$ cat src/rtl/viterbi_channel_2a4.sv
// viterbi_channel_2a4: rate-1/2 symbol channel with LFSR-scheduled error injection.
// Define CHANNEL_BURST_EN to widen each error event into a BURST_LEN-symbol burst.
module viterbi_channel_2a4 #(
  parameter logic [15:0] LFSR_SEED   = 16'hACE1,
  parameter int          GUARD_LEN   = 16,
  parameter int          ERR_SPACING = 8,
  parameter int          BURST_LEN   = 3
) (
  input  logic        clk,
  input  logic        rst,
  input  logic        enable_i,
  input  logic [1:0]  enc_data_i,
  input  logic        enc_valid_i,
  output logic [1:0]  chan_data_o,
  output logic        chan_valid_o,
  output logic [1:0]  err_inj,
  output logic [15:0] word_ct,
  output logic [15:0] error_counter
);
  localparam logic [15:0] SEED       = (LFSR_SEED == 16'd0) ? 16'h0001 : LFSR_SEED;
  localparam logic [15:0] GUARD_LAST = 16'(GUARD_LEN - 1);
  localparam logic [7:0]  SPC_LOAD   = 8'(ERR_SPACING - 1);
  localparam logic [1:0]  S_GUARD    = 2'd0;
  localparam logic [1:0]  S_ARMED    = 2'd1;
  logic [15:0] r_lfsr;
  logic [1:0]  r_state;
  logic [7:0]  r_spc;
  logic [15:0] r_gcnt;
  logic [1:0]  r_data;
  logic        r_valid;
  logic [1:0]  r_mask;
  logic [15:0] r_word_ct;
  logic [15:0] r_err_ct;
  logic        w_acc;
  logic        w_fb;
  logic        w_fire;
  logic [1:0]  w_fire_mask;
  logic [1:0]  w_mask;
  logic [1:0]  w_state_n;
  logic [7:0]  w_spc_n;
  logic [15:0] w_gcnt_n;
  logic [16:0] w_err_sum;
  logic [15:0] w_err_n;
  assign w_acc       = enable_i & enc_valid_i;
  assign w_fb        = r_lfsr[15] ^ r_lfsr[13] ^ r_lfsr[12] ^ r_lfsr[10];
  assign w_fire      = (r_state == S_ARMED) && (r_spc == 8'd0) && r_lfsr[0];
  assign w_fire_mask = r_lfsr[1] ? 2'b10 : 2'b01;
  assign w_err_sum   = {1'b0, r_err_ct} + 17'(w_mask[0]) + 17'(w_mask[1]);
  assign w_err_n     = w_err_sum[16] ? 16'hFFFF : w_err_sum[15:0];
`ifdef CHANNEL_BURST_EN
  localparam logic [1:0] S_BURST    = 2'd2;
  localparam logic [3:0] BURST_LOAD = 4'(BURST_LEN - 1);
  logic [3:0] r_bcnt;
  logic [1:0] r_bmask;
  logic [3:0] w_bcnt_n;
  assign w_mask = w_fire ? w_fire_mask : (r_state == S_BURST) ? r_bmask : 2'b00;
  always_ff @(posedge clk) begin
    if (rst) begin
      r_bcnt  <= 4'd0;
      r_bmask <= 2'b00;
    end else if (w_acc) begin
      r_bcnt  <= w_bcnt_n;
      r_bmask <= w_fire ? w_fire_mask : r_bmask;
    end
  end
`else
  logic [3:0] w_unused_burst;
  assign w_unused_burst = 4'(BURST_LEN);
  assign w_mask = w_fire ? w_fire_mask : 2'b00;
`endif
  always_comb begin
    w_state_n = r_state;
    w_spc_n   = r_spc;
    w_gcnt_n  = r_gcnt;
`ifdef CHANNEL_BURST_EN
    w_bcnt_n  = r_bcnt;
`endif
    if (r_state == S_GUARD) begin
      w_gcnt_n  = r_gcnt + 16'd1;
      w_state_n = (r_gcnt == GUARD_LAST) ? S_ARMED : S_GUARD;
      w_spc_n   = (r_gcnt == GUARD_LAST) ? SPC_LOAD : r_spc;
    end else if (w_fire) begin
      w_spc_n   = SPC_LOAD;
`ifdef CHANNEL_BURST_EN
      w_state_n = (BURST_LOAD != 4'd0) ? S_BURST : S_ARMED;
      w_bcnt_n  = BURST_LOAD;
`endif
    end else if (r_state == S_ARMED) begin
      w_spc_n = (r_spc == 8'd0) ? 8'd0 : r_spc - 8'd1;
    end
`ifdef CHANNEL_BURST_EN
    if (r_state == S_BURST) begin
      w_bcnt_n  = r_bcnt - 4'd1;
      w_state_n = (r_bcnt == 4'd1) ? S_ARMED : S_BURST;
      w_spc_n   = (r_bcnt == 4'd1) ? SPC_LOAD : r_spc;
    end
`endif
  end
  // Everything except chan_valid_o freezes on cycles with no accepted symbol.
  always_ff @(posedge clk) begin
    if (rst) begin
      r_lfsr    <= SEED;
      r_state   <= S_GUARD;
      r_spc     <= 8'd0;
      r_gcnt    <= 16'd0;
      r_data    <= 2'b00;
      r_valid   <= 1'b0;
      r_mask    <= 2'b00;
      r_word_ct <= 16'd0;
      r_err_ct  <= 16'd0;
    end else if (w_acc) begin
      r_lfsr    <= {r_lfsr[14:0], w_fb};
      r_state   <= w_state_n;
      r_spc     <= w_spc_n;
      r_gcnt    <= w_gcnt_n;
      r_data    <= enc_data_i ^ w_mask;
      r_valid   <= 1'b1;
      r_mask    <= w_mask;
      r_word_ct <= r_word_ct + 16'd1;
      r_err_ct  <= w_err_n;
    end else begin
      r_valid   <= 1'b0;
    end
  end
  assign chan_data_o   = r_data;
  assign chan_valid_o  = r_valid;
  assign err_inj       = r_mask;
  assign word_ct       = r_word_ct;
  assign error_counter = r_err_ct;
endmodule

$ cat config.mk
export PLATFORM = asap7
export DESIGN_NAME = viterbi_channel_2a4
export DESIGN_NICKNAME = d
export VERILOG_FILES = /design/src/rtl/viterbi_channel_2a4.sv
export SDC_FILE = /design/constraint.sdc
export NUM_CORES = 1
export LEC_CHECK = 0
export BUFFER_PORTS_ARGS = -buffer_cell BUFx2_ASAP7_75t_R
export CORE_MARGIN = 1
export CORE_UTILIZATION = 43
export CORNER = TC
export DETAILED_ROUTE_END_ITERATION = 10
export PLACE_DENSITY = 0.67
export RECOVER_POWER = 100
export SLEW_MARGIN = 5
export SYNTH_ARGS = -nofsm -noshare
export SYNTH_HDL_FRONTEND = slang
export SYNTH_SLANG_ARGS = --single-unit
$ cat constraint.sdc
# times in ps, capacitances in fF
create_clock -name clk -period 356 [get_ports clk]
set_input_delay 0 -clock clk [delete_from_list [all_inputs] [get_ports clk]]
set_output_delay 0 -clock clk [all_outputs]
set_load 5 [all_outputs]
After elaboration in Yosys (flattened, before gate mapping)
Index checks and enable logic that the tools add are counted.
Widths: inputs -> output; s select.
- flip-flop bits (word level): 79
- output and inout port bits: 37
- input bits: 6
- word-level logic and storage cells: 39
- mux-type cells: 10
- equal/unequal tests: 3
- reduce and logical (&&, ||, !) cells: 7
- add/subtract/negate cells: 5
- bitwise logic cells: 5
- operators by type and width (operator ; count):
    $mux 8 ; 5
    $add 16x1->16 const B ; 2
    $add 16x1->17 ; 1
    $add 17x1->17 ; 1
    $eq 16x4->1 const B ; 1
    $mux 16 ; 1
    $logic_not 8->1 ; 1
    $sub 8x1->8 const B ; 1
    $mux 2 ; 2
    $reduce_and 3->1 ; 1
    $reduce_bool 3->1 ; 1
    $xor 1x1->1 ; 3
    $eq 2x1->1 const B ; 1
    $logic_and 1x1->1 ; 2
    $logic_not 2->1 ; 1
    $mux 1 ; 2
    $ne 2x1->1 const B ; 1
    $reduce_and 2->1 ; 1
    $xor 2x2->2 ; 1
    $and 1x1->1 ; 1

Depth between registers and ports, before layout
Gate-level depths: netlist of the first run.
- depth in word-level cells: 7
- depth in mapped cells: 7
- depth with buffers taken out: 5

Worst setup path before layout of the first run
No wires, ideal clock.
- kind: register to register
- start point: reg r_gcnt[4]
- end point: reg r_gcnt[15]
- data required time: 338.9 ps
- clock period less this slack: 277.0 ps
- data arrival time: 259.9 ps
- cell stages (with the launch flop): 6
- setup slack: 79.0 ps
- buffers on the path: 0
- cell sequence: DFFHQNx1 OR4x1 OR4x1 OR4x1 XOR2x2 AND2x2
- word-level cells in the longest chain between the ends: 1
- RTL lines (element ; RTL line ; source):
    start, declared ; 28 ; logic [15:0] r_gcnt;
    start signal, assigned ; 115 ; r_gcnt <= w_gcnt_n;
    $add 16x1->16 ; 79 ; w_gcnt_n = r_gcnt + 16'd1;
No other way between the ends.
A chain may end at the register's enable or synchronous reset.

Final worst setup path of the first run
- start point: reg r_state[0]
- end point: reg r_err_ct[11], in the netlist error_counter[11]
- word-level cells in the longest chain between the ends: 7
- RTL lines (element ; RTL line ; source):
    start, declared ; 26 ; logic [1:0] r_state;
    start signal, assigned ; 113 ; r_state <= w_state_n;
    $eq 2x1->1 * ; 46 ; assign w_fire = (r_state == S_ARMED) && (r_spc == 8'd0) && r_lfsr[0];
    $logic_and 1x1->1 * (2 in series) ; 46 ;
    $mux 2 * ; 69 ; assign w_mask = w_fire ? w_fire_mask : 2'b00;
    $add 16x1->17 ; 48 ; assign w_err_sum = {1'b0, r_err_ct} + 17'(w_mask[0]) + 17'(w_mask[1]);
    $add 17x1->17 * ; 48 ;
    $mux 16 * ; 49 ; assign w_err_n = w_err_sum[16] ? 16'hFFFF : w_err_sum[15:0];
    end signal, assigned ; 120 ; r_err_ct <= w_err_n;
    end, declared ; 33 ; logic [15:0] r_err_ct;
Mark *: on every way between the ends. The rest lies on a longest branch, timed or not.

==> out/metrics.cfg, run 1 <==
[detailed_routing]
drtAntennaViolNets = 0
routed_wl_um = 911
vias_per_cell = 6.46
dr_wl_m3_um = 432
drt-pass1-iter-count = 4
drt_iter0_markers = 131
wl_per_cell_um = 1.64
drt-m2-wl_um = 408
m4_length_um = 48
drc = 0
vias = 3587

[synthesis]
yosys_warnings = 1
synth_cells = 414
synthesis.area_um2 = 54.2
synth_seq_area_share_pct = 41.9
syn-num-nets = 420
syn_area_per_cell_um2 = 0.131
synth-seq-cells = 78
synth_cell_types = 32

[setup_path]
end_kind = flop
critPathMaxFanout = 8
startpoint = r_state[0]
ff2ff_path_depth = 5
r2r-start = r_state[0]
worstPathArrival_ps = 368
required_ps = 415
crit_type = reg -> reg
crit_path_start_kind = flop

[global_routing]
grt_pass1_wl_um = 1530
grt_pass1_vias = 3485
track_usage_pct = 6.56
grt_overflow_total = 0
grt_start_max_net_pins = 30

[cts]
clk_pin_slew_ps = 24
cts_tree = done
cts_root_buffer = BUFx4
cts-resized-gates = 0
cts_inserted_buffers = 9
numClockSinks = 78
htree_levels = 3
clk_latency_ps = 64
clockBufferDepth = 2

[die]
num_rows = 41
ioPinCount = 43
start_util_pct = 43.8
dieWidth_um = 13.2
die_area_um2 = 175
core_region_area_um2 = 124
die_h_um = 13.2

[min_path]
hold_path_class = in -> reg
min_from = rst
whs_path_depth = 4

[layout]
design_area_um2 = 61.5
mostFrequentLayoutCells = DFFHQNx1, BUFx2, INVx1
instances_no_fill = 555
final_common_cell = DFFHQNx1
areaGrowthSynthToFinish_pct = 13.4
drive_gt1_share_pct = 33.8
fin_nets = 474
antenna_cells = 0

[placed_design]
io_buffers = 42
dpl.hpwl_um = 637
numPlacedInstances = 525
pre_cts_ws_ps = 51.8
place_area_um2 = 58.7
place.gp.congestion = 0.521

[timing]
setup_viol = 0
tns_ps = 0
finalCriticalPeriod_ps = 308
max_freq_mhz = 3240
finalHoldViolCount = 0
worst_slack_ps = 47.6
post-route-period-util_pct = 86.6
rsz0062_at_grt = false
max_slew_margin_pct = 66.8
finClkSkew_ps = 4.14
slew_violations = 0
worst_pin_slew_ps = 106

[power]
pwr_density_cell_nw_per_um2 = 7940
vdd_drop_max_v = 0.00404
p_leak_nw = 58.1

[flow_run]
cap_violations = 0

[outcome]
status = completed

Yosys cell counts:
| cell type | n | area [µm²] |
|---|---|---|
| DFFHQNx1 | 78 | 22.7 |
| INVx1 | 52 | 2.27 |
| NAND2x1 | 42 | 3.67 |
| AND3x1 | 31 | 2.71 |
| OR3x1 | 23 | 2.01 |
| OA211x2 | 21 | 2.45 |
| OR4x1 | 20 | 2.04 |
| AND2x2 | 19 | 1.66 |
| AO21x1 | 17 | 1.49 |
| XNOR2x2 | 16 | 2.57 |
| BUFx2 | 15 | 1.09 |
| OAI21x1 | 12 | 1.40 |
| NOR2x1 | 10 | 0.875 |
| OR2x2 | 10 | 0.875 |
| OA21x2 | 8 | 0.816 |
| AOI21x1 | 6 | 0.700 |
| AND4x1 | 5 | 0.510 |
| OR5x1 | 5 | 0.583 |
| XOR2x2 | 5 | 0.802 |
| BUFx6f | 3 | 0.437 |
| NAND3x1 | 3 | 0.481 |
| AO32x1 | 2 | 0.233 |
| AOI211x1 | 2 | 0.350 |
| AND5x1 | 1 | 0.117 |
| AO31x2 | 1 | 0.233 |
| AOI221x1 | 1 | 0.204 |
| BUFx3 | 1 | 0.0875 |
| NAND2x2 | 1 | 0.146 |
| NOR3x1 | 1 | 0.160 |
| OA221x2 | 1 | 0.233 |
| OR3x2 | 1 | 0.102 |
| XNOR2x1 | 1 | 0.175 |
critical path: stages (launching register included):
cell and delay (ps):
DFFHQNx1 83, OR2x2 40, OR5x1 59, OR3x1 52
OR2x2 32, OA211x2 35
stage by stage:
step                      util [%]  power [mW]  hold slack, ps
final                         49.7       0.489            4.57
after global routing          49.7       0.501            4.21
after CTS                     49.8       0.491            6.19
after detailed placement      47.4       0.309            35.1
after global placement        47.4       0.309            34.9
after floorplan                  -       0.306            18.2
layer usage:
metal	vias to the layer above	share of wire, %	track usage (%)
M7	-	0	0
M6	0	0	0
M5	0	2.5	2.47
M4	30	5.3	2.02
M3	120	47	12.6
M2	1927	45	15.1
M1	1510	-	-
cell families (layout without fill, tap and decap cells):
family | count (synthesis) | in the layout | share of synthesized area (%)
xor+xnor | 22 | 22 | 6.53
flops | 78 | 78 | 41.9
compound gates | 71 | 71 | 14.9
simple gates | 172 | 172 | 29.4
buf+inv | 71 | 130 | 7.18
area by class of cell:
type	count	area (µm²)
inverter	52	2.27
tap	82	2.39
clock inverter	1	0.0729
sequential	78	22.7
fill	659	62.2
clock buffer	15	1.90
timing repair buffer	62	4.56
multi-input combinational	265	27.6
sequential cells by signal (all words and copies together), names as in the netlist:
signal,count
err_inj,2
r_spc,8
chan_data_o,2
r_gcnt,16
r_lfsr,16
word_ct,16
chan_valid_o,1
error_counter,16
r_state,1
report_power, final:
group | total (mW) | leakage [nW] | switching, mW | internal [mW]
combinational | 0.0332 | 38.5 | 0.0182 | 0.0150
sequential | 0.267 | 17.1 | 0.00379 | 0.263
clock | 0.188 | 2.48 | 0.0907 | 0.0975
total | 0.489 | 58.1 | 0.113 | 0.376
path summary, 6_finish.rpt:
check	to	slack (ps)
worst max-delay path	error_counter[11]	48
worst min-delay path	error_counter[15]	5
worst max register to register	error_counter[11]	48
worst min register to register	r_spc[7]	60
timing repair:
action / in CTS / in global routing
hold buffers: 14 / 0
endpoints found under the hold margin: 22 / 0
setup buffers: 0 / 0
Power figures use the tool's default switching activity.
==> run 2, diff against run 1 <==
ABC_AREA = 1   (was unset)
==> run 2 against run 1 <==
  * Non-clock buffer count shrank 8
  * Critical path depth grew 5
  * Register-to-register slack lost 10 ps
  * Clock-buffer cell count stayed put
  * Design area increased by 3.3%
  * Clock skew down 0.30 ps
  * Sequential share of layout area down 1.2 points
  * Synthesized cell count rose by 6.3%
  * Utilization is 0.75 points lower
  * Combinational power fell by 4%
  * Highest routed layer unchanged
==> out/metrics.cfg, run 2 <==
[outcome]
status = completed

[global_routing]
track_usage_pct = 6.62  ; +0.066 points
grt_overflow_total = 0  ; unchanged
grt_pass1_vias = 3488  ; +0.086%
grt_start_max_net_pins = 40  ; +33%
grt_pass1_wl_um = 1550  ; +1.6%

[cts]
cts_setup_buffers = 0  ; unchanged
cts_tree = done
clk_pin_slew_ps = 22  ; -2 ps
clockBufferDepth = 2  ; unchanged
cts_inserted_buffers = 9  ; unchanged
cts_root_buffer = BUFx4
clk_latency_ps = 64  ; about the same
numClockSinks = 78  ; unchanged
htree_levels = 3  ; unchanged

[timing]
max_slew_margin_pct = 54.1  ; -13 points
worst_slack_ps = 37.2  ; -10.4 ps
max_freq_mhz = 3140  ; -3.3%
worst_pin_slew_ps = 147  ; +40.6 ps
finalHoldViolCount = 0  ; unchanged
whs_ps = 7.66  ; +3.09 ps
slew_violations = 0  ; unchanged
rsz0062_at_grt = false
finalCriticalPeriod_ps = 319  ; +10.4 ps
post-route-period-util_pct = 89.6  ; +2.9 points
finClkSkew_ps = 3.83  ; -0.304 ps
setup_viol = 0  ; unchanged
tns_ps = 0  ; unchanged

[flow_run]
cap_violations = 0  ; unchanged

[synthesis]
synth_top_flop_cell = DFFHQNx1
synth_cell_types = 34  ; +6.3%
synth-async-reset-ratio_pct = 0  ; unchanged
synth-seq-cells = 78  ; unchanged
synth.area.top_cells = DFFHQNx1, AOI21x1, NAND2x1
synthesis.area_um2 = 57.1  ; +5.3%
syn-num-nets = 446  ; +6.2%
yosys_warnings = 1  ; unchanged
synth_seq_area_share_pct = 39.8  ; -2.1 points
synth_cells = 440  ; +6.3%
synth_common_cells = DFFHQNx1, INVx1, NAND2x1
yosysTopAreaCell = DFFHQNx1
syn_area_per_cell_um2 = 0.130  ; -0.90%
synth.most_common_cell = DFFHQNx1
synth_top_area_share_pct = 39.8  ; -2.1 points

[placed_design]
dpl.hpwl_um = 657  ; +3.1%
io_buffers = 42  ; unchanged
place_area_um2 = 61.9  ; +5.5%
numPlacedInstances = 556  ; +5.9%
place.gp.congestion = 0.536  ; +2.9%
pre_cts_ws_ps = 52.2  ; +0.341 ps

[layout]
num-fill-cells = 675  ; +2.4%
final_common_cell = DFFHQNx1
design_area_um2 = 63.6  ; +3.3%
seq_area_um2 = 22.7  ; unchanged
finalCoreUtilization_pct = 49.0  ; -0.75 points
multiInputGateArea_um2 = 29.4  ; +6.7%
instances_no_fill = 578  ; +4.1%
drive_gt1_share_pct = 25.3  ; -8.5 points
areaGrowthSynthToFinish_pct = 11.3
fin_nets = 496  ; +4.6%
mostFrequentLayoutCells = DFFHQNx1, INVx1, BUFx2
antenna_cells = 0  ; unchanged

[power]
swShare_pct = 23.0  ; -0.068 points
combPwrFrac_pct = 6.9  ; about the same
power_switching_mw = 0.106  ; -5.5%
fin_total_pwr_mw = 0.463  ; -5.3%
pwr_density_cell_nw_per_um2 = 7280  ; -8.3%
clkPwrFrac_pct = 35.4  ; -3.1 points
vdd_drop_max_v = 0.00270  ; -33%
p_seq_share_pct = 57.8  ; +3.1 points
internal-power_mw = 0.357  ; -5.2%
p_leak_nw = 56.3  ; -3.1%

[setup_path]
crit_path_start_kind = flop
worstPathArrival_ps = 376  ; +8 ps
crit_type = reg -> reg
end_kind = flop
required_ps = 413  ; -2 ps
critPathMaxFanout = 7  ; -1

[min_path]
hold_path_class = in -> reg

[detailed_routing]
m4_length_um = 68  ; +42%
wl_per_cell_um = 1.58  ; -3.9%
drt-m2-wl_um = 391  ; -4.2%
drt-pass1-iter-count = 4  ; unchanged
drt_iter0_markers = 149  ; +14%
drtAntennaViolNets = 0  ; unchanged
vias_per_cell = 6.14  ; -5.0%
routed_wl_um = 912  ; +0.11%
drc = 0  ; unchanged
vias = 3549  ; -1.1%
dr_wl_m3_um = 424  ; -1.9%

[die]
start_util_pct = 44.0  ; +0.17 points
die_h_um = 13.5  ; +2.2%
ioPinCount = 43  ; unchanged
num_rows = 42  ; +2.4%
die_area_um2 = 183  ; +4.5%
core_region_area_um2 = 130  ; +4.9%
dieWidth_um = 13.5  ; +2.2%

## run 2: cell count changes after synthesis, moves of 12 or more
| cell | change |
|---|---|
| AOI21x1 | +28 |
| INVx1 | +23 |
| OR3x1 | -21 |
| NOR2x1 | +19 |
| OA211x2 | -19 |
| OR4x1 | -18 |
| AND2x2 | -13 |
| OAI21x1 | +13 |
| XNOR2x2 | -12 |
## run 2: final timing paths
kind                            startpoint                 to  slack, ps  cells past startpoint
worst max-delay path              r_spc[0]  error_counter[13]         37                     10
worst min-delay path                   rst         word_ct[7]          8                      3
worst min register to register   r_lfsr[3]          r_lfsr[4]         50                      1
worst max register to register    r_spc[0]  error_counter[13]         37                     10
## run 2: logic make-up (layout without fill, tap and decap cells)
kind of cell / after synthesis / count (layout) / synth area share, %
buffers and inverters: 92 / 146 / 8.01
flip-flops: 78 / 78 / 39.8
XOR/XNOR: 16 / 16 / 4.49
AO/OA/AOI/OAI: 112 / 112 / 21.5
AND/OR/NAND/NOR: 142 / 142 / 26.2
## run 2: critical path: stages (launching register included)
cell and delay [ps]:
DFFHQNx1 63, NAND2x1 35, NOR2x2 29, NAND2x2 30, NOR2x2 29, NAND3x2 28, NOR2x2 26, NAND3x1 27
NOR2x1 17, OAI21x1 15, AOI21x1 11
## run 2: final cells by class
type / instances / share of cell area, %
repair buffers: 54 / 6.26
well taps: 84 / 3.85
inverters: 77 / 5.30
multi-input cells: 270 / 46.3
flip-flops and latches: 78 / 35.8
clock buffers: 15 / 2.55
## run 2: per-layer routing
| metal | global-route usage [%] | share of wire [%] | vias to the layer above |
|---|---|---|---|
| M1 | - | - | 1515 |
| M2 | 14.6 | 43 | 1882 |
| M3 | 12.6 | 46 | 118 |
| M4 | 3.29 | 7.5 | 34 |
| M5 | 2.05 | 3.1 | 0 |
| M6 | 0 | 0 | 0 |
| M7 | 0 | 0 | - |
## run 2: power by group through the flow
stage / registers (mW) / clock network, mW / logic [mW]
6_report: 0.267 / 0.164 / 0.0319
5_1_grt: 0.268 / 0.176 / 0.0337
4_1_cts: 0.267 / 0.167 / 0.0327
3_5_place_dp: 0.278 / 0 / 0.0313
3_3_place_gp: 0.278 / 0 / 0.0310
2_1_floorplan: 0.278 / 0 / 0.0271
## run 2: what timing repair did
item	CTS	global route
hold buffers	7	0
gates resized for setup	0	0
hold endpoints to repair	6	0
endpoints found under the setup margin	0	0
==> run 3, diff against run 2 <==
CORE_UTILIZATION = 40   (was 43)
PLACE_DENSITY = 0.64   (was 0.67)
==> run 3 against run 2 <==
  * Clock power down 5%
  * Largest cell class unchanged
  * Largest power group unchanged
  * Sequential power hardly changed
  * Worst hold slack better by 3.0 ps
  * Utilization is 2.8 points lower
  * Design area grew 0.23%
  * Fmax down 0.79%
  * Via count up 1.8%
  * Die area rose by 6.4%
  * Non-clock buffer count grew 1
==> out/metrics.cfg, run 3 (synthesized netlist as in run 2, its figures left out) <==
[power]
combPwrFrac_pct = 7.1  ; +0.2 points
p_seq_share_pct = 58.7  ; +0.9 points
vdd_drop_max_v = 0.00274  ; +1.6%
clkPwrFrac_pct = 34.2  ; -1.2 points
power_switching_mw = 0.107  ; +0.31%
fin_total_pwr_mw = 0.455  ; -1.7%
pwr_density_cell_nw_per_um2 = 7140  ; -1.9%
internal-power_mw = 0.348  ; -2.3%
p_leak_nw = 56.4  ; +0.24%
swShare_pct = 23.4  ; +0.47 points

[cts]
cts-resized-gates = 0  ; unchanged
clockBufferDepth = 2  ; unchanged
clk_pin_slew_ps = 22  ; about the same
hold_buffers = 6  ; -1
cts_setup_buffers = 0  ; unchanged
numClockSinks = 78  ; unchanged
cts_root_buffer = BUFx4
clk_latency_ps = 63  ; about the same
htree_levels = 3  ; unchanged
cts_inserted_buffers = 9  ; unchanged
cts_tree = done

[die]
core_region_area_um2 = 138  ; +6.2%
die_area_um2 = 195  ; +6.4%
dieWidth_um = 14.0  ; +3.1%
num_rows = 43  ; +2.4%
die_h_um = 14.0  ; +3.1%
ioPinCount = 43  ; unchanged
start_util_pct = 41.4  ; -2.6 points

[detailed_routing]
drc = 0  ; unchanged
vias_per_cell = 6.22  ; +1.3%
drtAntennaViolNets = 0  ; unchanged
drt-m2-wl_um = 400  ; +2.3%
routed_wl_um = 918  ; +0.66%
drt_iter0_markers = 79  ; -47%
drt-pass1-iter-count = 4  ; unchanged
vias = 3614  ; +1.8%
wl_per_cell_um = 1.58  ; +0.14%
dr_wl_m3_um = 427  ; +0.71%
m4_length_um = 56  ; -18%

[global_routing]
track_usage_pct = 6.19  ; -0.44 points
grt_start_max_net_pins = 40  ; unchanged
grt_pass1_vias = 3560  ; +2.1%
grt_overflow_total = 0  ; unchanged
grt_pass1_wl_um = 1570  ; +1.2%

[placed_design]
place.gp.congestion = 0.524  ; -2.2%
dpl.hpwl_um = 651  ; -0.87%
io_buffers = 42  ; unchanged

[setup_path]
worstPathArrival_ps = 379  ; +3 ps
crit_path_start_kind = flop
critPathMaxFanout = 13  ; +6
end_kind = flop
crit_type = reg -> reg
required_ps = 413  ; about the same

[layout]
final_common_cell = DFFHQNx1
drive_gt1_share_pct = 25.7  ; +0.35 points
mostFrequentLayoutCells = DFFHQNx1, INVx1, BUFx2
fin_nets = 497  ; +0.20%
antenna_cells = 0  ; unchanged
num-fill-cells = 711  ; +5.3%
areaGrowthSynthToFinish_pct = 11.6

[timing]
rsz0062_at_grt = false
worst_pin_slew_ps = 149  ; +1.84 ps
setup_viol = 0  ; unchanged
post-route-period-util_pct = 90.3  ; +0.71 points
finalHoldViolCount = 0  ; unchanged
max_slew_margin_pct = 53.5  ; -0.58 points
finClkSkew_ps = 3.68  ; -0.153 ps
finalCriticalPeriod_ps = 321  ; +2.53 ps
tns_ps = 0  ; unchanged
slew_violations = 0  ; unchanged
whs_ps = 10.7  ; +2.99 ps
max_freq_mhz = 3110  ; -0.79%

[outcome]
status = completed

[flow_run]
cap_violations = 0  ; unchanged

[min_path]
hold_path_class = in -> reg

## run 3: cell count changes in the layout (fill, tap and decap cells not counted)
cell / change
BUFx10: -2
BUFx4f: +4
INVx1: -1
BUFx2: -2
INVx3: +1
BUFx6f: +1
## run 3: critical path, stage by stage, from the launching register on
cell and delay (ps):
DFFHQNx1 63, NAND2x1 35, NOR2x2 29, NAND2x2 30
NOR3x2 22, NAND3x1 34, NOR3x2 29, NAND2x2 46
AOI21x1 21
## run 3: cell type report
class,instances,area [µm²],share of cell area [%]
Multi-Input combinational cell,270,29.4,46.2
Sequential cell,78,22.7,35.7
Timing Repair Buffer,55,4.13,6.47
Inverter,77,3.40,5.33
Tap cell,86,2.51,3.94
Clock buffer,15,1.53,2.40
## run 3: path summary, 6_finish.rpt
check	slack [ps]	startpoint	endpoint	cells after the start
worst max register to register	35	r_spc[0]	error_counter[10]	8
worst min-delay path	11	rst	word_ct[7]	3
worst max-delay path	35	r_spc[0]	error_counter[10]	8
worst min register to register	51	r_lfsr[6]	r_lfsr[6]	1
## run 3: per-stage QoR
stage	cells	area [µm²]	worst slack, ps	util (%)
final	581	63.7	34.7	46.2
after global routing	581	63.7	17.1	46.2
after CTS	580	64.1	46.9	46.5
after detailed placement	559	62.1	50.9	45.0
after global placement	559	62.1	55.3	45.0
after floorplan	440	57.1	63.6	-
## run 3: metal layers
| metal | vias up | global-route usage [%] | share of wire [%] |
|---|---|---|---|
| M3 | 113 | 11.6 | 47 |
| M5 | 0 | 2.85 | 3.6 |
| M7 | - | 0 | 0 |
| M2 | 1955 | 13.7 | 44 |
| M1 | 1517 | - | - |
| M4 | 29 | 2.29 | 6.1 |
| M6 | 0 | 0 | 0 |
## run 3: power by group through the flow
stage	clock network [mW]	logic (mW)	registers, mW
3_3_place_gp	0	0.0313	0.278
5_1_grt	0.167	0.0340	0.268
4_1_cts	0.160	0.0327	0.267
6_report	0.156	0.0322	0.267
2_1_floorplan	0	0.0271	0.278
3_5_place_dp	0	0.0314	0.278
